$ cat src/rtl/ym6045c_z80_bank_bridge_if.sv
// Z80 and 68k bus pins of the YM6045C bank-window bridge, plus bank/bus_err status.
// The bridge takes the master view because it drives the 68k bus on the Z80's behalf.
interface ym6045c_z80_bank_bridge_if;
  logic        z80_mreq_n;
  logic        z80_rd_n;
  logic        z80_wr_n;
  logic [15:0] z80_a;
  logic [7:0]  z80_d_in;
  logic [7:0]  z80_d_out;
  logic        z80_wait_n;
  logic        m68k_br_n;
  logic        m68k_bg_n;
  logic [22:0] m68k_a;
  logic        m68k_as_n;
  logic        m68k_uds_n;
  logic        m68k_lds_n;
  logic        m68k_rw;
  logic [15:0] m68k_d_in;
  logic [15:0] m68k_d_out;
  logic        m68k_dtack_n;
  logic        bus_err;
  logic [8:0]  bank;

  modport master (
    input  z80_mreq_n, z80_rd_n, z80_wr_n, z80_a, z80_d_in,
    input  m68k_bg_n, m68k_d_in, m68k_dtack_n,
    output z80_d_out, z80_wait_n,
    output m68k_br_n, m68k_a, m68k_as_n, m68k_uds_n, m68k_lds_n, m68k_rw, m68k_d_out,
    output bus_err, bank
  );

  modport slave (
    output z80_mreq_n, z80_rd_n, z80_wr_n, z80_a, z80_d_in,
    output m68k_bg_n, m68k_d_in, m68k_dtack_n,
    input  z80_d_out, z80_wait_n,
    input  m68k_br_n, m68k_a, m68k_as_n, m68k_uds_n, m68k_lds_n, m68k_rw, m68k_d_out,
    input  bus_err, bank
  );
endinterface

$ cat src/rtl/ym6045c_z80_bank_bridge.sv
// Z80-to-68k bank window bridge: a Z80 access to 0x8000-0xFFFF becomes one 68k byte cycle
// at {bank, A14..A0}; writes to the bank page shift Z80 D0 into the 9-bit bank register.
module ym6045c_z80_bank_bridge #(
  parameter int unsigned DTACK_TIMEOUT = 255,
  parameter logic [7:0]  BANK_PAGE     = 8'h60
) (
  input logic                       clk,
  input logic                       reset,
  ym6045c_z80_bank_bridge_if.master bus
);

  typedef enum logic [2:0] {
    IDLE,
    REQ,
    ADDR,
    STROBE,
    LATCH,
    RELEASE
  } state_t;

  state_t     state, state_d;
  logic [7:0] cnt;
  logic       wr_n_q;
  logic       a0_q;
  logic       access_req;
  logic       bank_wr;
  logic       dtack_seen;
  logic       timed_out;

  assign access_req = !bus.z80_mreq_n && bus.z80_a[15] && (!bus.z80_rd_n || !bus.z80_wr_n);
  assign bank_wr    = wr_n_q && !bus.z80_wr_n && !bus.z80_mreq_n && (bus.z80_a[15:8] == BANK_PAGE);
  assign dtack_seen = !bus.m68k_dtack_n;
  // DTACK arriving in the final allowed cycle still counts as a normal completion.
  assign timed_out  = !dtack_seen && (cnt == 8'(DTACK_TIMEOUT));

  always_ff @(posedge clk) begin
    if (reset) state <= IDLE;
    else       state <= state_d;
  end

  always_comb begin
    // NOTE: state_d gets a default before the case so no path leaves it unassigned (no latch).
    state_d = state;
    case (state)
      IDLE:    if (access_req)          state_d = REQ;
      REQ:     if (!bus.m68k_bg_n)      state_d = ADDR;
      ADDR:                             state_d = STROBE;
      STROBE:  if (dtack_seen || timed_out) state_d = LATCH;
      LATCH:                            state_d = RELEASE;
      RELEASE: if (bus.z80_mreq_n)      state_d = IDLE;
      default:                          state_d = IDLE;
    endcase
  end

  // NOTE: clocked blocks use non-blocking assignments only, so every register sees pre-edge values.
  always_ff @(posedge clk) begin
    if (reset) begin
      bus.m68k_br_n  <= 1'b1;
      bus.z80_wait_n <= 1'b1;
      bus.m68k_as_n  <= 1'b1;
      bus.m68k_uds_n <= 1'b1;
      bus.m68k_lds_n <= 1'b1;
      bus.m68k_rw    <= 1'b1;
      bus.m68k_a     <= '0;
      bus.m68k_d_out <= '0;
      bus.z80_d_out  <= 8'hFF;
      bus.bus_err    <= 1'b0;
      bus.bank       <= '0;
      cnt            <= '0;
      wr_n_q         <= 1'b1;
      a0_q           <= 1'b0;
    end else begin
      wr_n_q      <= bus.z80_wr_n;
      bus.bus_err <= 1'b0;

      if (bank_wr) bus.bank <= {bus.z80_d_in[0], bus.bank[8:1]};

      // The Z80 stays stalled and the 68k bus stays requested from REQ through LATCH.
      bus.m68k_br_n  <= (state_d == IDLE) || (state_d == RELEASE);
      bus.z80_wait_n <= (state_d == IDLE) || (state_d == RELEASE);

      case (state)
        ADDR: begin
          bus.m68k_a     <= {bus.bank, bus.z80_a[14:1]};
          bus.m68k_rw    <= !bus.z80_rd_n;
          a0_q           <= bus.z80_a[0];
          if (bus.z80_rd_n) bus.m68k_d_out <= {bus.z80_d_in, bus.z80_d_in};
          bus.m68k_as_n  <= 1'b0;
          bus.m68k_uds_n <= bus.z80_a[0];
          bus.m68k_lds_n <= !bus.z80_a[0];
          cnt            <= 8'd1;
        end
        STROBE: begin
          if (dtack_seen || timed_out) begin
            bus.m68k_as_n  <= 1'b1;
            bus.m68k_uds_n <= 1'b1;
            bus.m68k_lds_n <= 1'b1;
            bus.bus_err    <= timed_out;
            if (bus.m68k_rw)
              bus.z80_d_out <= timed_out ? 8'hFF
                             : (a0_q ? bus.m68k_d_in[7:0] : bus.m68k_d_in[15:8]);
          end else begin
            cnt <= cnt + 8'd1;
          end
        end
        default: ;
      endcase
    end
  end

endmodule
$ cat src/flat_wrapper.sv
// flat-port wrapper written by rule: the top's interface ports become plain ports
module ym6045c_z80_bank_bridge_flat 
#(
  parameter int unsigned DTACK_TIMEOUT = 255,
  parameter logic [7:0]  BANK_PAGE     = 8'h60
)
  (clk, reset, bus_z80_mreq_n, bus_z80_rd_n, bus_z80_wr_n, bus_z80_a, bus_z80_d_in, bus_m68k_bg_n, bus_m68k_d_in, bus_m68k_dtack_n, bus_z80_d_out, bus_z80_wait_n, bus_m68k_br_n, bus_m68k_a, bus_m68k_as_n, bus_m68k_uds_n, bus_m68k_lds_n, bus_m68k_rw, bus_m68k_d_out, bus_bus_err, bus_bank);
  ym6045c_z80_bank_bridge_if bus_i ();
  input logic clk;
  input logic reset;
  input wire logic [$bits(bus_i.z80_mreq_n)-1:0] bus_z80_mreq_n;
  input wire logic [$bits(bus_i.z80_rd_n)-1:0] bus_z80_rd_n;
  input wire logic [$bits(bus_i.z80_wr_n)-1:0] bus_z80_wr_n;
  input wire logic [$bits(bus_i.z80_a)-1:0] bus_z80_a;
  input wire logic [$bits(bus_i.z80_d_in)-1:0] bus_z80_d_in;
  input wire logic [$bits(bus_i.m68k_bg_n)-1:0] bus_m68k_bg_n;
  input wire logic [$bits(bus_i.m68k_d_in)-1:0] bus_m68k_d_in;
  input wire logic [$bits(bus_i.m68k_dtack_n)-1:0] bus_m68k_dtack_n;
  output wire logic [$bits(bus_i.z80_d_out)-1:0] bus_z80_d_out;
  output wire logic [$bits(bus_i.z80_wait_n)-1:0] bus_z80_wait_n;
  output wire logic [$bits(bus_i.m68k_br_n)-1:0] bus_m68k_br_n;
  output wire logic [$bits(bus_i.m68k_a)-1:0] bus_m68k_a;
  output wire logic [$bits(bus_i.m68k_as_n)-1:0] bus_m68k_as_n;
  output wire logic [$bits(bus_i.m68k_uds_n)-1:0] bus_m68k_uds_n;
  output wire logic [$bits(bus_i.m68k_lds_n)-1:0] bus_m68k_lds_n;
  output wire logic [$bits(bus_i.m68k_rw)-1:0] bus_m68k_rw;
  output wire logic [$bits(bus_i.m68k_d_out)-1:0] bus_m68k_d_out;
  output wire logic [$bits(bus_i.bus_err)-1:0] bus_bus_err;
  output wire logic [$bits(bus_i.bank)-1:0] bus_bank;
  assign bus_i.z80_mreq_n = bus_z80_mreq_n;
  assign bus_i.z80_rd_n = bus_z80_rd_n;
  assign bus_i.z80_wr_n = bus_z80_wr_n;
  assign bus_i.z80_a = bus_z80_a;
  assign bus_i.z80_d_in = bus_z80_d_in;
  assign bus_i.m68k_bg_n = bus_m68k_bg_n;
  assign bus_i.m68k_d_in = bus_m68k_d_in;
  assign bus_i.m68k_dtack_n = bus_m68k_dtack_n;
  assign bus_z80_d_out = bus_i.z80_d_out;
  assign bus_z80_wait_n = bus_i.z80_wait_n;
  assign bus_m68k_br_n = bus_i.m68k_br_n;
  assign bus_m68k_a = bus_i.m68k_a;
  assign bus_m68k_as_n = bus_i.m68k_as_n;
  assign bus_m68k_uds_n = bus_i.m68k_uds_n;
  assign bus_m68k_lds_n = bus_i.m68k_lds_n;
  assign bus_m68k_rw = bus_i.m68k_rw;
  assign bus_m68k_d_out = bus_i.m68k_d_out;
  assign bus_bus_err = bus_i.bus_err;
  assign bus_bank = bus_i.bank;
  ym6045c_z80_bank_bridge #(.DTACK_TIMEOUT(DTACK_TIMEOUT), .BANK_PAGE(BANK_PAGE)) u_core (.clk(clk), .reset(reset), .bus(bus_i));
endmodule
$ cat config.mk
export PLATFORM = asap7
export DESIGN_NAME = ym6045c_z80_bank_bridge_flat
export DESIGN_NICKNAME = d
export VERILOG_FILES = /design/src/rtl/ym6045c_z80_bank_bridge_if.sv /design/src/rtl/ym6045c_z80_bank_bridge.sv /design/src/flat_wrapper.sv
export SDC_FILE = /design/constraint.sdc
export NUM_CORES = 1
export LEC_CHECK = 0
export BUFFER_PORTS_ARGS = -buffer_cell BUFx2_ASAP7_75t_R
export CAP_MARGIN = 10
export CORE_ASPECT_RATIO = 1.4
export CORE_UTILIZATION = 46
export CORNER = TC
export DETAILED_ROUTE_END_ITERATION = 8
export MAX_ROUTING_LAYER = M5
export PLACE_DENSITY = 0.77
export SLEW_MARGIN = 20
export SYNTH_ARGS = -nofsm -noshare
export SYNTH_HDL_FRONTEND = slang
export SYNTH_SLANG_ARGS = --single-unit
$ cat constraint.sdc
# times in ps, capacitances in fF
create_clock -name clk -period 280 [get_ports clk]
set_input_delay 84 -clock clk [delete_from_list [all_inputs] [get_ports clk]]
set_output_delay 84 -clock clk [all_outputs]
set_load 5 [all_outputs]
$ cat asap7_excerpts/config.mk
# From asap7/config.mk (excerpt)
# The design's config.mk overrides what is set with ?=.
export DONT_USE_CELLS          = *x1p*_ASAP7* *xp*_ASAP7*
export DONT_USE_CELLS          += SDF* ICG*
export PLACE_DENSITY ?= 0.60
export MIN_ROUTING_LAYER       ?= M2
export MIN_CLK_ROUTING_LAYER   ?= M4
export MAX_ROUTING_LAYER       ?= M7
$ cat asap7_excerpts/tech.lef
# From asap7/lef/asap7_tech_1x_201209.lef (excerpt)
LAYER M2
  TYPE ROUTING ;
  DIRECTION HORIZONTAL ;
  WIDTH 0.018 ;
  PITCH 0.045 0.036 ;
END M2
LAYER M3
  TYPE ROUTING ;
  DIRECTION VERTICAL ;
  PITCH 0.036 ;
  WIDTH 0.018 ;
END M3
LAYER M4
  TYPE ROUTING ;
  DIRECTION HORIZONTAL ;
  PITCH 0.048 ;
  WIDTH 0.024 ;
END M4
LAYER M5
  TYPE ROUTING ;
  DIRECTION VERTICAL ;
  PITCH 0.048 ;
  WIDTH 0.024 ;
END M5
LAYER M6
  TYPE ROUTING ;
  DIRECTION HORIZONTAL ;
  PITCH 0.064 ;
  WIDTH 0.032 ;
END M6
LAYER M7
  TYPE ROUTING ;
  DIRECTION VERTICAL ;
  PITCH 0.064 ;
  WIDTH 0.032 ;
  TYPE ROUTING ;
  DIRECTION VERTICAL ;
END M7
# From asap7/lef/asap7sc7p5t_28_R_1x_220121a.lef (excerpt)
SITE asap7sc7p5t
  CLASS CORE ;
  SIZE 0.054 BY 0.270 ;
END asap7sc7p5t
$ cat asap7_excerpts/setRC.tcl
# From asap7/setRC.tcl (excerpt)
# kohm/um and fF/um, for estimates until the routed wires are extracted.
set_layer_rc -layer M2 -resistance 4.62311E-02 -capacitance 1.84542E-01
set_layer_rc -layer M3 -resistance 3.63251E-02 -capacitance 1.53955E-01
set_layer_rc -layer M4 -resistance 2.03083E-02 -capacitance 1.89434E-01
set_layer_rc -layer M5 -resistance 1.93005E-02 -capacitance 1.71593E-01
set_layer_rc -layer M6 -resistance 1.18619E-02 -capacitance 1.76146E-01
set_layer_rc -layer M7 -resistance 1.25311E-02 -capacitance 1.47030E-01
set_wire_rc -signal -resistance 3.23151E-02 -capacitance 1.73323E-01
set_wire_rc -clock -resistance 5.13971E-02 -capacitance 1.44549E-01
$ cat asap7_excerpts/cells.lib
/* An excerpt, not the whole library; the values are those that the flow read. Cells: for some kinds
   of gate, the type with the most total area after synthesis of run 1. It also covers part of the
   worst setup path after synthesis of run 1. Delay tables are given for some arcs of that path, cut
   to the rows and columns near its slews and loads. Of an arc's conditions, only those that set its
   delay on the path are kept. The other tables are samples, cut to their first index points. Units
   and nominal conditions, the same in each file, are given once. Other cells, attributes and tables
   are omitted. */
/* asap7/lib/NLDM/asap7sc7p5t_INVBUF_RVT_TT_nldm_220122.lib.gz */
library (asap7sc7p5t_INVBUF_RVT_TT_nldm_211120) {
  delay_model : table_lookup;
  capacitive_load_unit (1,ff);
  leakage_power_unit : "1pW";
  time_unit : "1ps";
  voltage_unit : "1V";
  nom_temperature : 25;
  nom_voltage : 0.7;
  operating_conditions (PVT_0P7V_25C) {
    process : 1;
    temperature : 25;
    voltage : 0.7;
  }
  lu_table_template (delay_template_7x7_x1) {
    variable_1 : input_net_transition;
    variable_2 : total_output_net_capacitance;
  }
  cell (BUFx3_ASAP7_75t_R) {
    area : 0.08748;
    pin (Y) {
      direction : output;
      function : "A";
      timing () {
        related_pin : "A";
        timing_sense : positive_unate;
        timing_type : combinational;
        cell_fall (delay_template_7x7_x1) {
          index_1 ("10, 20, 40");
          index_2 ("2.88, 5.76, 11.52");
          values ( \
            "20.5664, 24.3236, 30.9962", \
            "24.2364, 27.9728, 34.4761", \
            "30.5576, 34.4179, 41.1153" \
          );
        }
      }
    }
    pin (A) {
      direction : input;
      capacitance : 0.62959;
    }
  }
}
/* asap7/lib/NLDM/asap7sc7p5t_OA_RVT_TT_nldm_211120.lib.gz */
library (asap7sc7p5t_OA_RVT_TT_nldm_211120) {
  lu_table_template (delay_template_7x7_x1) {
    variable_1 : input_net_transition;
    variable_2 : total_output_net_capacitance;
  }
  power_lut_template (power_template_7x7_x1) {
    variable_1 : input_transition_time;
    variable_2 : total_output_net_capacitance;
  }
  cell (OA211x2_ASAP7_75t_R) {
    area : 0.11664;
    leakage_power () {
      value : 158.446;
    }
    pin (Y) {
      direction : output;
      function : "(A1 * B * C) + (A2 * B * C)";
      timing () {
        related_pin : "B";
        timing_sense : positive_unate;
        timing_type : combinational;
        when : "(A1 * !A2 * C)";
        cell_rise (delay_template_7x7_x1) {
          index_1 ("5, 10, 20");
          index_2 ("1.44, 2.88");
          values ( \
            "26.8818, 31.0281", \
            "28.1596, 32.3016", \
            "30.5514, 34.6914" \
          );
        }
      }
      internal_power () {
        related_pin : "C";
        when : "(!A1 * A2 * B)";
        rise_power (power_template_7x7_x1) {
          index_1 ("5, 10");
          index_2 ("1.44, 2.88, 5.76");
          values ( \
            "0.182451, 0.188444, 0.196101", \
            "0.18054, 0.186668, 0.194851" \
          );
        }
      }
    }
    pin (A1) {
      direction : input;
      capacitance : 0.488092;
    }
    pin (A2) {
      direction : input;
      capacitance : 0.516908;
    }
    pin (B) {
      direction : input;
      capacitance : 0.393812;
    }
    pin (C) {
      direction : input;
      capacitance : 0.404454;
    }
  }
}
/* asap7/lib/NLDM/asap7sc7p5t_SEQ_RVT_TT_nldm_220123.lib */
library (asap7sc7p5t_SEQ_RVT_TT_nldm_220123) {
  power_lut_template (passive_power_template_7x1) {
    variable_1 : input_transition_time;
  }
  cell (DFFHQNx1_ASAP7_75t_R) {
    area : 0.2916;
    leakage_power () {
      value : 229.737;
    }
    pin (QN) {
      direction : output;
      function : "IQN";
    }
    pin (CLK) {
      direction : input;
      capacitance : 0.474736;
      internal_power () {
        when : "(!D * !QN)";
        fall_power (passive_power_template_7x1) {
          index_1 ("5, 10, 20");
          values ( \
            "0.573837, 0.570405, 0.564506" \
          );
        }
      }
    }
    pin (D) {
      direction : input;
      capacitance : 0.558822;
    }
    ff (IQN,IQNN) {
      clocked_on : "CLK";
      next_state : "!D";
    }
  }
}
/* asap7/lib/NLDM/asap7sc7p5t_SIMPLE_RVT_TT_nldm_211120.lib.gz */
library (asap7sc7p5t_SIMPLE_RVT_TT_nldm_211120) {
  lu_table_template (delay_template_7x7_x1) {
    variable_1 : input_net_transition;
    variable_2 : total_output_net_capacitance;
  }
  cell (NAND2x1_ASAP7_75t_R) {
    area : 0.08748;
    leakage_power () {
      value : 91.2355;
    }
    pin (Y) {
      direction : output;
      function : "(!A) + (!B)";
      timing () {
        related_pin : "B";
        timing_sense : negative_unate;
        timing_type : combinational;
        cell_rise (delay_template_7x7_x1) {
          index_1 ("10, 20, 40");
          index_2 ("0.72, 1.44, 2.88");
          values ( \
            "10.162, 13.1686, 19.0423", \
            "13.3084, 16.7799, 22.6515", \
            "17.7759, 22.5123, 29.8862" \
          );
        }
      }
    }
    pin (A) {
      direction : input;
      capacitance : 0.990183;
    }
    pin (B) {
      direction : input;
      capacitance : 0.990331;
    }
  }
  cell (OR4x1_ASAP7_75t_R) {
    area : 0.10206;
    pin (Y) {
      direction : output;
      function : "(A) + (B) + (C) + (D)";
      timing () {
        related_pin : "D";
        timing_sense : positive_unate;
        timing_type : combinational;
        cell_fall (delay_template_7x7_x1) {
          index_1 ("5, 10, 20");
          index_2 ("0.72, 1.44, 2.88");
          values ( \
            "36.674, 40.7448, 47.3437", \
            "37.6846, 41.7428, 48.3407", \
            "39.549, 43.6281, 50.2253" \
          );
        }
      }
    }
    pin (A) {
      direction : input;
      capacitance : 0.596175;
    }
    pin (B) {
      direction : input;
      capacitance : 0.551855;
    }
    pin (C) {
      direction : input;
      capacitance : 0.547777;
    }
    pin (D) {
      direction : input;
      capacitance : 0.567232;
    }
  }
}
* Yosys cells after proc, flatten, opt, wreduce, memory -nomap -nowiden
Index checks and enable logic that the tools add are counted.
** Operators by class
- $add $sub $neg :: 1
- Reductions and logical operators :: 22
- Eq/ne operators :: 10
- Multiplexer cells :: 13
- Bitwise logic cells :: 2
** Operators with widths (count)
- 8-bit 2-to-1 mux :: 3
- 3-bit one-hot mux with 6 select lines :: 1
- 8-bit one-hot mux with 2 select lines :: 1
- 3-bit 2-to-1 mux :: 4
- 3-bit == test, second input constant :: 3
- 8-bit by 1-bit adder with 8-bit output, second input constant :: 1
- 8-bit by 7-bit == test with 1-bit output, second input constant :: 1
- 8-bit == test, second input constant :: 1
- 3-bit by 2-bit == test with 1-bit output, second input constant :: 2
- 1-bit logical AND :: 6
- 3-bit logical NOT :: 2
- 1-bit one-hot mux with 2 select lines :: 3
- 2-bit AND reduction :: 3
- 1-bit logical NOT :: 5
- 3-bit by 1-bit == test with 1-bit output, second input constant :: 1
- 1-bit logical OR :: 3
- 3-bit AND reduction :: 1
- 3-bit OR reduction :: 1
- 2-bit by 1-bit != test with 1-bit output, second input constant :: 1
- 2-bit != test, second input constant :: 1
- 1-bit inverter :: 2
- 2-bit nonzero test :: 1
- 1-bit 2-to-1 mux :: 1
** Storage, ports and cells
- Bits of input ports :: 47
- Register bits after elaboration :: 75
- Output and inout bits :: 63
- Logic and storage cells :: 62

* Depth between registers and ports, before layout
Gate-level depths: netlist of run 1.
- Word-level depth :: 7
- Depth in mapped cells :: 6
- Gate-level depth less buffers :: 5

* Worst setup path after synthesis of run 1
Ideal clock, no wire load.
- Path type :: in2reg
- Start :: input bus_z80_wr_n
- End :: register u_core.bus.bank[8] (netlist name)
- Library setup time :: 20.1 ps
- Data required time :: 259.9 ps
- Slack :: -5.6 ps
- Path buffers :: 2
- Cell stages on the path :: 6
- Data arrival time :: 265.5 ps
- Path through :: OR4x1 OR5x1 BUFx3 BUFx2 NAND2x1 OA211x2
** On the way
- Word-level cells in the longest chain between the ends :: 4
** RTL lines
- start: declaration :: line flat_wrapper.sv:13 : input wire logic [$bits(bus_i.z80_wr_n)-1:0] bus_z80_wr_n;
- 1-bit logical NOT :: line ym6045c_z80_bank_bridge.sv:31 : assign bank_wr = wr_n_q && !bus.z80_wr_n && !bus.z80_mreq_n && (bus.z80_a[15:8] == BANK_PAGE);
- 1-bit logical AND (3 in series) :: line ym6045c_z80_bank_bridge.sv:31
No other way between the ends.
A chain may end at the register's enable or synchronous reset.

* Final worst setup path of run 1
- Start :: register u_core.cnt[4]
- End :: register u_core.bus.z80_d_out[4] (netlist name)
** On the way
- Word-level cells in the longest chain between the ends :: 4
- Elaborated cells between the ends (all ways) :: 5
- Those cells by class :: 1 x eq/ne; 1 x mux; 3 x reduce/logical
** RTL lines
- start: declaration :: line ym6045c_z80_bank_bridge.sv:22 : logic [7:0] cnt;
- start signal: assignment :: line ym6045c_z80_bank_bridge.sv:103 : cnt <= cnt + 8'd1;
- 8-bit == test * :: line ym6045c_z80_bank_bridge.sv:34 : assign timed_out = !dtack_seen && (cnt == 8'(DTACK_TIMEOUT));
- 1-bit logical AND * :: line ym6045c_z80_bank_bridge.sv:34
- 1-bit logical OR :: line ym6045c_z80_bank_bridge.sv:94 : if (dtack_seen || timed_out) begin
- 3-bit AND reduction (no source line)
Mark *: on every way between the ends. The rest lies on a longest branch, timed or not.

* Cells and area after synthesis of run 1, for the excerpt's cell types
** Instances and area
- DFFHQNx1 :: count 67, area of all instances 19.537 um2
- OA211x2 :: count 43, area of all instances 5.016 um2
- NAND2x1 :: count 34, area of all instances 2.974 um2
- OR4x1 :: count 5, area of all instances 0.510 um2
- BUFx3 :: count 1, area of all instances 0.087 um2
- types not in the excerpt (21) :: count 197, area of all instances 15.149 um2
- total :: count 347, area of all instances 43.273 um2

* Worst setup path after synthesis of run 1, arc by arc
Ideal clock, no wire load.
** Start of the path
- Path type :: in2reg
- Input arrival :: 84.0 ps
** Arcs
- OR4x1 :: timing arc D to Y, edges fall to fall, input slew 0.0 ps, output load 0.47 fF, arc delay 34.2 ps, arrival at the output 118.2 ps
- OR5x1 :: timing arc D to Y, edges fall to fall, input slew 12.2 ps, output load 0.63 fF, arc delay 45.7 ps, arrival at the output 163.9 ps
- BUFx3 :: timing arc A to Y, edges fall to fall, input slew 15.5 ps, output load 8.46 fF, arc delay 29.4 ps, arrival at the output 193.4 ps
- BUFx2 :: timing arc A to Y, edges fall to fall, input slew 23.4 ps, output load 5.64 fF, arc delay 32.9 ps, arrival at the output 226.3 ps
- NAND2x1 :: timing arc B to Y, edges fall to rise, input slew 23.4 ps, output load 0.39 fF, arc delay 12.4 ps, arrival at the output 238.7 ps
- OA211x2 :: timing arc B to Y, edges rise to rise, input slew 14.8 ps, output load 0.56 fF, arc delay 26.8 ps, arrival at the output 265.5 ps
** At the end point
- Data arrival time :: 265.5 ps
- Data required time :: 259.9 ps
- Slack :: -5.6 ps

==> results of run 1 <==
==> tightest hold or removal path, delay by kind of cell <==
family                 cells  cell delay [ps]
buffers and inverters      2               29
AND/OR/NAND/NOR            1               10
==> placed cells by master (no fill, tap or decap) <==
cell,count
NAND2x1,34
XNOR2x2,1
OA211x2,43
OR2x2,17
NOR3x1,1
OR5x1,2
BUFx4f,2
OR3x1,15
AO21x1,22
AOI221x1,1
AO32x1,1
BUFx2,110
DFFHQNx1,67
XOR2x2,3
OAI21x1,2
BUFx3,16
OA21x2,13
INVx1,64
AOI21x1,3
OR4x2,3
INVx2,1
NOR2x1,2
OA33x2,1
AND2x2,17
AND3x1,4
INVx3,2
OR4x1,5
AND5x1,1
BUFx4,9
BUFx6f,2
==> routing by layer <==
metal	global-route usage	vias up	part of all wire
M2	0.166	1658	0.36
M6	-	0	0
M3	0.160	186	0.46
M7	-	-	0
M4	0.0334	71	0.094
M5	0.0505	0	0.079
M1	-	1362	-
==> sequential cells by signal, summed over array words and instances, names as in the netlist <==
| name | count |
|---|---|
| u_core.bus.m68k_uds_n | 1 |
| u_core.bus.bus_err | 1 |
| u_core.state | 3 |
| u_core.bus.m68k_as_n | 1 |
| u_core.bus.m68k_lds_n | 1 |
| u_core.bus.m68k_a | 23 |
| u_core.bus.m68k_d_out | 8 |
| u_core.bus.m68k_rw | 1 |
| u_core.bus.z80_d_out | 8 |
| u_core.bus.bank | 9 |
| u_core.bus.z80_wait_n | 1 |
| u_core.a0_q | 1 |
| u_core.cnt | 8 |
| u_core.wr_n_q | 1 |
==> cell families after synthesis <==
family	count (synthesis)	share of synthesized area
AO/OA/AOI/OAI	86	0.215
XOR/XNOR	4	0.0148
buffers and inverters	89	0.107
flip-flops	67	0.451
AND/OR/NAND/NOR	101	0.212
==> final cells by class <==
type                            instances  share of cell area
Timing Repair Buffer                  127               0.175
Multi-Input combinational cell        191               0.348
Inverter                               65              0.0520
Clock inverter                          2             0.00265
Clock buffer                           12              0.0223
Sequential cell                        67               0.355
Tap cell                               84              0.0446
==> synth_stat cells <==
cell       n  area, sq um
AO21x1    22         1.92
OA21x2    13         1.33
AOI21x1    3        0.350
OR4x2      3        0.350
XNOR2x2    1        0.160
OR5x1      2        0.233
AO32x1     1        0.117
OA211x2   43         5.02
NOR3x1     1        0.160
OR2x2     17         1.49
OAI21x1    2        0.233
AND2x2    17         1.49
BUFx3      1       0.0875
INVx1     64         2.80
NOR2x1     2        0.175
OR3x1     15         1.31
OR4x1      5        0.510
XOR2x2     3        0.481
DFFHQNx1  67         19.5
NAND2x1   34         2.97
BUFx2     23         1.68
AND5x1     1        0.117
INVx2      1       0.0583
OA33x2     1        0.146
AOI221x1   1        0.204
AND3x1     4        0.350
==> power by group through the flow <==
stage	clock network [mW]	registers, mW	logic [mW]
3_5_place_dp	0	0.314	0.0954
4_1_cts	0.174	0.303	0.0956
3_3_place_gp	0	0.314	0.0946
6_report	0.172	0.303	0.0951
2_1_floorplan	0	0.314	0.0663
5_1_grt	0.183	0.303	0.0996
==> through the flow <==
step                instance area (sq um)  instances
floorplan                            43.3        347
global placement                     53.5        533
detailed placement                   53.5        533
CTS                                  54.9        547
global route                         55.0        548
finish                               55.0        548
==> final timing paths <==
path / startpoint / to / slack [ps] / cells past startpoint
worst max-delay path: u_core.cnt[4] / u_core.bus.z80_d_out[4] / 8 / 5
worst min-delay path: reset / u_core.bus.m68k_lds_n / 46 / 3
worst min register to register: u_core.cnt[3] / u_core.cnt[3] / 59 / 1
worst max register to register: u_core.cnt[4] / u_core.bus.z80_d_out[4] / 8 / 5
==> out/metrics.csv, run 1 <==
metric;value;unit
status;completed;
viasPerCell;5.98;
wl_per_cell;1.62;um
crit_family;simple AND/OR/NAND/NOR gates;
pin_count;110;
die-width;10.2;um
worstPathRequired;337;ps
tritoncts_clock_tree;built;
postSynthCellCount;347;
critical_path.max_fanout;8;
irDropWorstVdd;3.10;mV
endpoint_kind;flop;
post-cts-setup-buffers;0;
grt_usage;0.108;
floorplan.die_area;137;sq um
ys_seq_elements;67;
cts_resized;0;
final.fill_count;537;
drc;0;
number_of_global_route_vias_before_repair;3268;
worstSetupPathType;flop to flop;
post-route-worst-setup-slack;7.60;ps
netlist_area;43.3;sq um
synth.yosys.seq_area_share;0.451;
cts_num_sinks;67;
clock-root-buffer;BUFx4;
dp_hpwl;704;um
finalWeightedCongestion;0.561;
die_height;13.5;um
detail_route.wirelength.m2;323;um
maxCapViolations;0;
startpoint_type;flop;
timing.slew.headroom;0.670;
worst_hold_slack;46.2;ps
timing.final.max_slew_violations;0;
fmaxAchievable;3670;MHz
worstPathCellList;OR4x2, OA21x2, OR4x2, OR3x1, OA21x2;
period_utilization_post_route;0.973;
combPwrFrac;0.167;
critical_path_arrival;330;ps
globalRoute.totalOverflow;0;
route.vias.total;3277;
placement.setup.worst_slack;-2.85;ps
power-per-cell-area;10400;nW/um^2
cts-hold-fix-buffers;0;
max_root_sink_buffers;2;
wl_m3;412;um
clkPwrFrac;0.302;
nNetsFinal;508;
layout_overhead_on_the_synthesized_area;27.0;%
dr_wl_m4;84;um
antennaDiodeCount;0;
worstSkewPairLatency;62;ps
grt_pass1_wl;1450;um
drt_pass1_iterations;3;
post_synth.cell_area_avg;0.125;sq um
maximum_number_of_pins_on_one_net_before_global_route_repair;31;
worst-path-buf-inv;0;
postSynthNetCount;394;
switching_power;0.152;mW
ys.warnings.count;1;
multi_input_area;19.1;sq um
pwr-share-seq;0.531;
drt_wl_total;890;um
net_sw_frac;0.266;
fin_total_pwr;0.570;mW
final_hold_viol_count;0;
h_tree_level_count;3;
cts_buffers;9;
holdCritPathClass;input port to flop;
seq_area;19.5;sq um
fin_setup_tns;0;ps
finalWorstPathRequiredPeriod;272;ps
fraction_of_final_layout_cells_sized_beyond_drive_strength_1;0.517;
iteration_0_drc_count_of_the_detailed_router;69;
synth.distinct_cells;26;
leakage_power_figure;56.3;nW
postLayoutCoreUtil;0.594;
io_buffers;109;
row_count;42;
final_setup_violation_count;0;
initial_utilization;0.468;
design.core.area;92.5;sq um
crit_path_top_delay_cell;DFFHQNx1;
ant_nets;0;
clkTransAtPathRegs;21;ps
clock_skew;3.57;ps
internal_power;0.418;mW
timing.critical_path.slowest_cell_delay;63;ps
worst_pin_slew;106;ps
rsz0062_at_grt;no;
Power figures use the tool's default switching activity.
==> run 2: changes to the inputs <==
--- a/config.mk
+++ b/config.mk
@@ -13,6 +13,8 @@
 export DETAILED_ROUTE_END_ITERATION = 8
 export MAX_ROUTING_LAYER = M5
 export PLACE_DENSITY = 0.77
+export SETUP_SLACK_MARGIN = 15.0
+export SKIP_LAST_GASP = 1
 export SLEW_MARGIN = 20
 export SYNTH_ARGS = -nofsm -noshare
 export SYNTH_HDL_FRONTEND = slang
==> run 2 against run 1 <==
Effect of this change: count of clock-buffer cells in the layout rose by 1; non-clock buffer count increased by 8; sequential cell count unchanged; sequential power barely moved; sequential share of layout area fell by 0.76 points; via count is 4.3% higher; total power rose by 5.1%; die area unchanged; first-iteration DRC count shrank 14%; global-route usage is 0.16 points higher; cell area is 2.2% higher; critical path type is now flop to output pin.
==> out/metrics.csv, run 2 (same netlist as run 1, synthesis figures left out) <==
metric;value;unit;change
status;completed;;
wl_per_cell;1.68;um;+3.3%
maximum_number_of_pins_on_one_net_before_global_route_repair;42;;+35%
startpoint_type;flop;;
pin_count;110;;unchanged
viasPerCell;6.13;;+2.5%
globalRoute.totalOverflow;0;;unchanged
mostFrequentLayoutCell;BUFx2;;
die_height;13.5;um;unchanged
initial_utilization;0.468;;unchanged
timing.final.max_slew_violations;0;;unchanged
max_root_sink_buffers;2;;unchanged
dp_hpwl;721;um;+2.5%
io_buffers;109;;unchanged
largest_reg_flops;23;;unchanged
mostFrequentLayoutCells;BUFx2 (109), DFFHQNx1 (67), INVx1 (64), OA211x2 (43), NAND2x1 (33);;
fin_total_pwr;0.599;mW;+5.1%
grt_pass1_wl;1460;um;+0.76%
leakage_power_figure;58.7;nW;+4.3%
endpoint_kind;output pin;;
cts_num_sinks;67;;unchanged
antennaDiodeCount;0;;unchanged
period_utilization_post_route;0.922;;-0.0506
final_hold_viol_count;0;;unchanged
power-per-cell-area;10700;nW/um^2;+2.8%
holdCritPathClass;input port to flop;;
row_count;42;;unchanged
die-width;10.2;um;unchanged
drt_wl_total;936;um;+5.2%
drc;0;;unchanged
design.core.area;92.5;sq um;unchanged
reg_top3;u_core.bus.m68k_a: 23 flops, u_core.bus.bank: 9 flops;;
crit_family;flip-flops;;
layout_overhead_on_the_synthesized_area;29.8;%;
tritoncts_clock_tree;built;;
final_setup_violation_count;0;;unchanged
worstSetupPathType;flop to output pin;;
fraction_of_final_layout_cells_sized_beyond_drive_strength_1;0.530;;+0.0123
critical_path_arrival;174;ps;-156 ps
critical_path.max_fanout;3;;-5
grt_usage;0.110;;+0.00156
route.vias.total;3419;;+4.3%
clock_skew;3.62;ps;+0.0474 ps
fin_setup_tns;0;ps;unchanged
finalWeightedCongestion;0.548;;-2.4%
iteration_0_drc_count_of_the_detailed_router;59;;-14%
cts_buffers;9;;unchanged
h_tree_level_count;3;;unchanged
maxCapViolations;0;;unchanged
crit_path_top_delay_cell;DFFHQNx1;;
timing.critical_path.slowest_cell_delay;63;ps;about the same
worst_hold_slack;51.6;ps;+5.38 ps
worstPathCellList;INVx1, BUFx2;;
number_of_global_route_vias_before_repair;3292;;+0.73%
finalWorstPathRequiredPeriod;258;ps;-14.2 ps
cts-hold-fix-buffers;0;;unchanged
registers.top_by_ff_count;u_core.bus.m68k_a;;
worstSkewPairLatency;61;ps;about the same
worst-path-buf-inv;2;;+2
worst_pin_slew;92.9;ps;-12.8 ps
fmaxAchievable;3870;MHz;+5.5%
nNetsFinal;516;;+1.6%
irDropWorstVdd;3.79;mV;+22%
rsz0062_at_grt;no;;
timing.slew.headroom;0.710;;+0.0401
clock-root-buffer;BUFx4;;
floorplan.die_area;137;sq um;unchanged
worstPathRequired;196;ps;-141 ps
clkTransAtPathRegs;21;ps;about the same
ant_nets;0;;unchanged
drt_pass1_iterations;3;;unchanged
## run 2: cell count changes in the layout (fill, tap and decap cells not counted), sizes merged
cell | before | now
BUF | 139 | 148
INV | 67 | 68
## run 2: metal layers
metal | part of all wire | routed length (um) | vias to the layer above | GRT usage
M4 | 0.081 | 76 | 63 | 0.0294
M7 | 0 | 0 | - | -
M1 | - | - | 1380 | -
M3 | 0.48 | 448 | 192 | 0.172
M6 | 0 | 0 | 0 | -
M5 | 0.064 | 60 | 0 | 0.0431
M2 | 0.37 | 350 | 1784 | 0.167
## run 2: area by class of cell
class | instances | area (sq um)
clock buffers | 13 | 1.52
well taps | 84 | 2.45
clock inverters | 3 | 0.219
inverters | 65 | 2.86
repair buffers | 135 | 10.4
fillers | 522 | 36.3
multi-input cells | 191 | 19.2
flip-flops and latches | 67 | 19.5
## run 2: what timing repair did
item,in CTS,in global routing
gates resized for setup,0,2
setup endpoints to repair,8,15
setup buffers,2,10
pin swaps,1,2
## run 2: path summary, 6_finish.rpt
path | end | startpoint | slack, ps | depth (start not counted)
worst max-delay path | bus_bank[7] | u_core.bus.bank[7] | 22 | 2
worst min register to register | u_core.cnt[3] | u_core.cnt[3] | 58 | 1
worst min-delay path | u_core.state[1] | bus_m68k_bg_n | 52 | 3
worst max register to register | u_core.bus.z80_d_out[4] | u_core.cnt[7] | 22 | 5
## run 2: per-stage QoR
step | setup slack [ps] | utilization | instance area, sq um | instances
final | 21.8 | 0.607 | 56.2 | 558
after global routing | 15.1 | 0.607 | 56.2 | 558
after CTS | 16.3 | 0.597 | 55.2 | 548
after detailed placement | 1.95 | 0.576 | 53.3 | 530
after global placement | 5.98 | 0.576 | 53.3 | 530
after floorplan | 17.0 | - | 43.4 | 347
## run 2: where the power goes
group / switching, mW / internal, mW
combinational: 0.0528 / 0.0431
clock: 0.0995 / 0.102
sequential: 0.00424 / 0.298
## run 2: worst register-to-register path, stage by stage, from the launching register on
cell	delay (ps)
DFFHQNx1	56
OR4x2	54
OA21x2	35
OR4x2	56
OR3x1	36
OA21x2	18
==> run 3: changes to the inputs <==
==> constraint.sdc (replaced) <==
# times in ps, capacitances in fF
create_clock -name clk -period 210 [get_ports clk]
set_input_delay 63 -clock clk [delete_from_list [all_inputs] [get_ports clk]]
set_output_delay 63 -clock clk [all_outputs]
set_load 5 [all_outputs]
==> run 3 against run 2 <==
Effect of this change: the run now ends with setup timing unresolved; first-iteration DRC count down 12%; sequential cell count unchanged; wire length up 17%; count of clock-buffer cells in the layout up 2; setup slack worse by 67 ps; sequential share of layout area down 5.6 points; non-clock buffer count up 76; cell area up 19%; critical path depth up 3; cell count up 14%; hold slack worse by 21 ps; global-route usage up 1.6 points; largest power group unchanged.
==> out/metrics.csv, run 3 (same netlist as run 1, synthesis figures left out) <==
metric;value;unit;change
worstPathRequired;267;ps;+71 ps
final.fill_count;428;;-18%
pwr-share-seq;0.474;;-0.030
globalRoute.busiestLayer;M3;;
clock-root-buffer;BUFx4;;
internal_power;0.632;mW;+43%
fin_setup_tns;-1516;ps;-1516 ps
registers.top_by_ff_count;u_core.bus.m68k_a;;
net_sw_frac;0.256;;-0.00574
route.vias.total;3839;;+12%
number_of_global_route_vias_before_repair;3667;;+11%
row_count;42;;unchanged
grt_usage;0.125;;+0.0155
post_placement_cell_count;552;;+4.2%
layout_overhead_on_the_synthesized_area;54.6;%;
fraction_of_final_layout_cells_sized_beyond_drive_strength_1;0.636;;+0.106
worst_hold_slack;30.7;ps;-20.9 ps
worstSetupPathType;flop to flop;;
critical_path_arrival;312;ps;+138 ps
ant_nets;0;;unchanged
m2_usage;0.188;;+0.0210
period_utilization_post_route;1.22;;
clock_skew;4.03;ps;+0.406 ps
holdCritPathClass;input port to flop;;
post-route-worst-setup-slack;-45.2;ps;-67.0 ps
irDropWorstVdd;6.28;mV;+66%
timing.final.max_slew_violations;0;;unchanged
cts-hold-fix-buffers;0;;unchanged
failed_checks;setup timing;;
iteration_0_drc_count_of_the_detailed_router;52;;-12%
die-width;10.2;um;unchanged
rsz0062_at_grt;yes;;
viasPerCell;6.04;;-1.5%
h_tree_level_count;3;;unchanged
drt_wl_total;1100;um;+17%
drc;0;;unchanged
cts_num_sinks;67;;unchanged
final_hold_viol_count;0;;unchanged
timing.slew.headroom;0.816;;+0.106
antennaDiodeCount;0;;unchanged
largest_reg_flops;23;;unchanged
maximum_number_of_pins_on_one_net_before_global_route_repair;29;;-31%
clkPwrFrac;0.326;;-0.010
mostFrequentLayoutCells;BUFx3 (130), DFFHQNx1 (67), INVx1 (52), BUFx2 (47), OA211x2 (43);;
grt_pass1_wl;1660;um;+14%
drt_pass1_iterations;4;;+1
worst_pin_slew;59.0;ps;-34.0 ps
clkTransAtPathRegs;21;ps;about the same
multi_input_area;20.2;sq um;+5.5%
worstSkewPairLatency;62;ps;about the same
power-per-cell-area;12700;nW/um^2;+19%
maxCapViolations;0;;unchanged
finalWeightedCongestion;0.538;;-1.7%
reg_top3;u_core.bus.m68k_a: 23 flops, u_core.bus.bank: 9 flops;;
mostFrequentLayoutCell;BUFx3;;
design.core.area;92.5;sq um;unchanged
crit_path_top_delay_cell;OR4x2;;
initial_utilization;0.468;;unchanged
pin_count;110;;unchanged
finalWorstPathRequiredPeriod;255;ps;
wl_per_cell;1.72;um;+2.8%
io_buffers;109;;unchanged
floorplan.die_area;137;sq um;unchanged
combPwrFrac;0.199;;+0.039
cts_buffers;9;;unchanged
final_setup_violation_count;117;;+117
max_root_sink_buffers;2;;unchanged
grtUsagem4;0.0261;;-0.00334
startpoint_type;flop;;
status;finished, violations left;;
worstPathCellList;OR4x2, OA21x2, OR4x2, OR3x1, OA21x2;;
leakage_power_figure;85.3;nW;+45%
seq_area;19.5;sq um;unchanged
die_height;13.5;um;unchanged
grt_util_m3;0.195;;+0.0228
nNetsFinal;595;;+15%
placement.setup.worst_slack;-46.0;ps;-48.0 ps
globalRoute.totalOverflow;0;;unchanged
finish.cell_count_without_fillers;636;;+14%
endpoint_kind;flop;;
fin_total_pwr;0.849;mW;+42%
fmaxAchievable;3920;MHz;
switching_power;0.217;mW;+39%
tritoncts_clock_tree;built;;
dp_hpwl;718;um;-0.50%
critical_path.max_fanout;8;;+5
timing.critical_path.slowest_cell_delay;59;ps;-4 ps
[run 3: power by group through the flow]
| stage | logic (mW) | registers, mW | clock network [mW] |
|---|---|---|---|
| 6_report | 0.169 | 0.403 | 0.277 |
| 3_3_place_gp | 0.137 | 0.418 | 0 |
| 2_1_floorplan | 0.0909 | 0.419 | 0 |
| 4_1_cts | 0.161 | 0.403 | 0.277 |
| 5_1_grt | 0.175 | 0.403 | 0.289 |
| 3_5_place_dp | 0.138 | 0.418 | 0 |
[run 3: final timing paths]
path                          from                      end  slack (ps)  cells after the start
max                  u_core.cnt[2]  u_core.bus.z80_d_out[6]         -45                      5
min reg2reg  u_core.bus.m68k_lds_n    u_core.bus.m68k_lds_n          70                      2
min                   bus_z80_a[0]    u_core.bus.m68k_lds_n          31                      3
max reg2reg          u_core.cnt[2]  u_core.bus.z80_d_out[6]         -45                      5
[run 3: layer usage]
layer  routed length (um)  part of all wire  vias to the layer above
M7                      0                 0                        -
M4                     84             0.077                       78
M2                    370              0.34                     1985
M6                      0                 0                        0
M3                    556              0.51                      234
M1                      -                 -                     1542
M5                     85             0.077                        0
[run 3: repair_timing]
| action | CTS | global route |
|---|---|---|
| pin swaps | 29 | 22 |
| setup buffers | 44 | 21 |
| resized for setup | 101 | 32 |
| cloned | 6 | 0 |
| setup endpoints to repair | 129 | 129 |
[run 3: final cells by class]
| class | instances | area share |
|---|---|---|
| clock buffers | 15 | 0.0262 |
| inverters | 65 | 0.0453 |
| multi-input cells | 194 | 0.302 |
| flip-flops and latches | 67 | 0.292 |
| well taps | 84 | 0.0366 |
| repair buffers | 211 | 0.298 |
[run 3: critical path, delay by kind of cell (launching register included)]
kind | cells | cell delay, ps
AO/OA/AOI/OAI | 2 | 50
AND/OR/NAND/NOR | 3 | 144
flip-flops | 1 | 55
[run 3: metrics by stage]
stage,util,area [sq um]
final,0.723,66.9
after global routing,0.723,66.9
after CTS,0.695,64.2
after detailed placement,0.603,55.7
after global placement,0.603,55.7
after floorplan,-,44.0
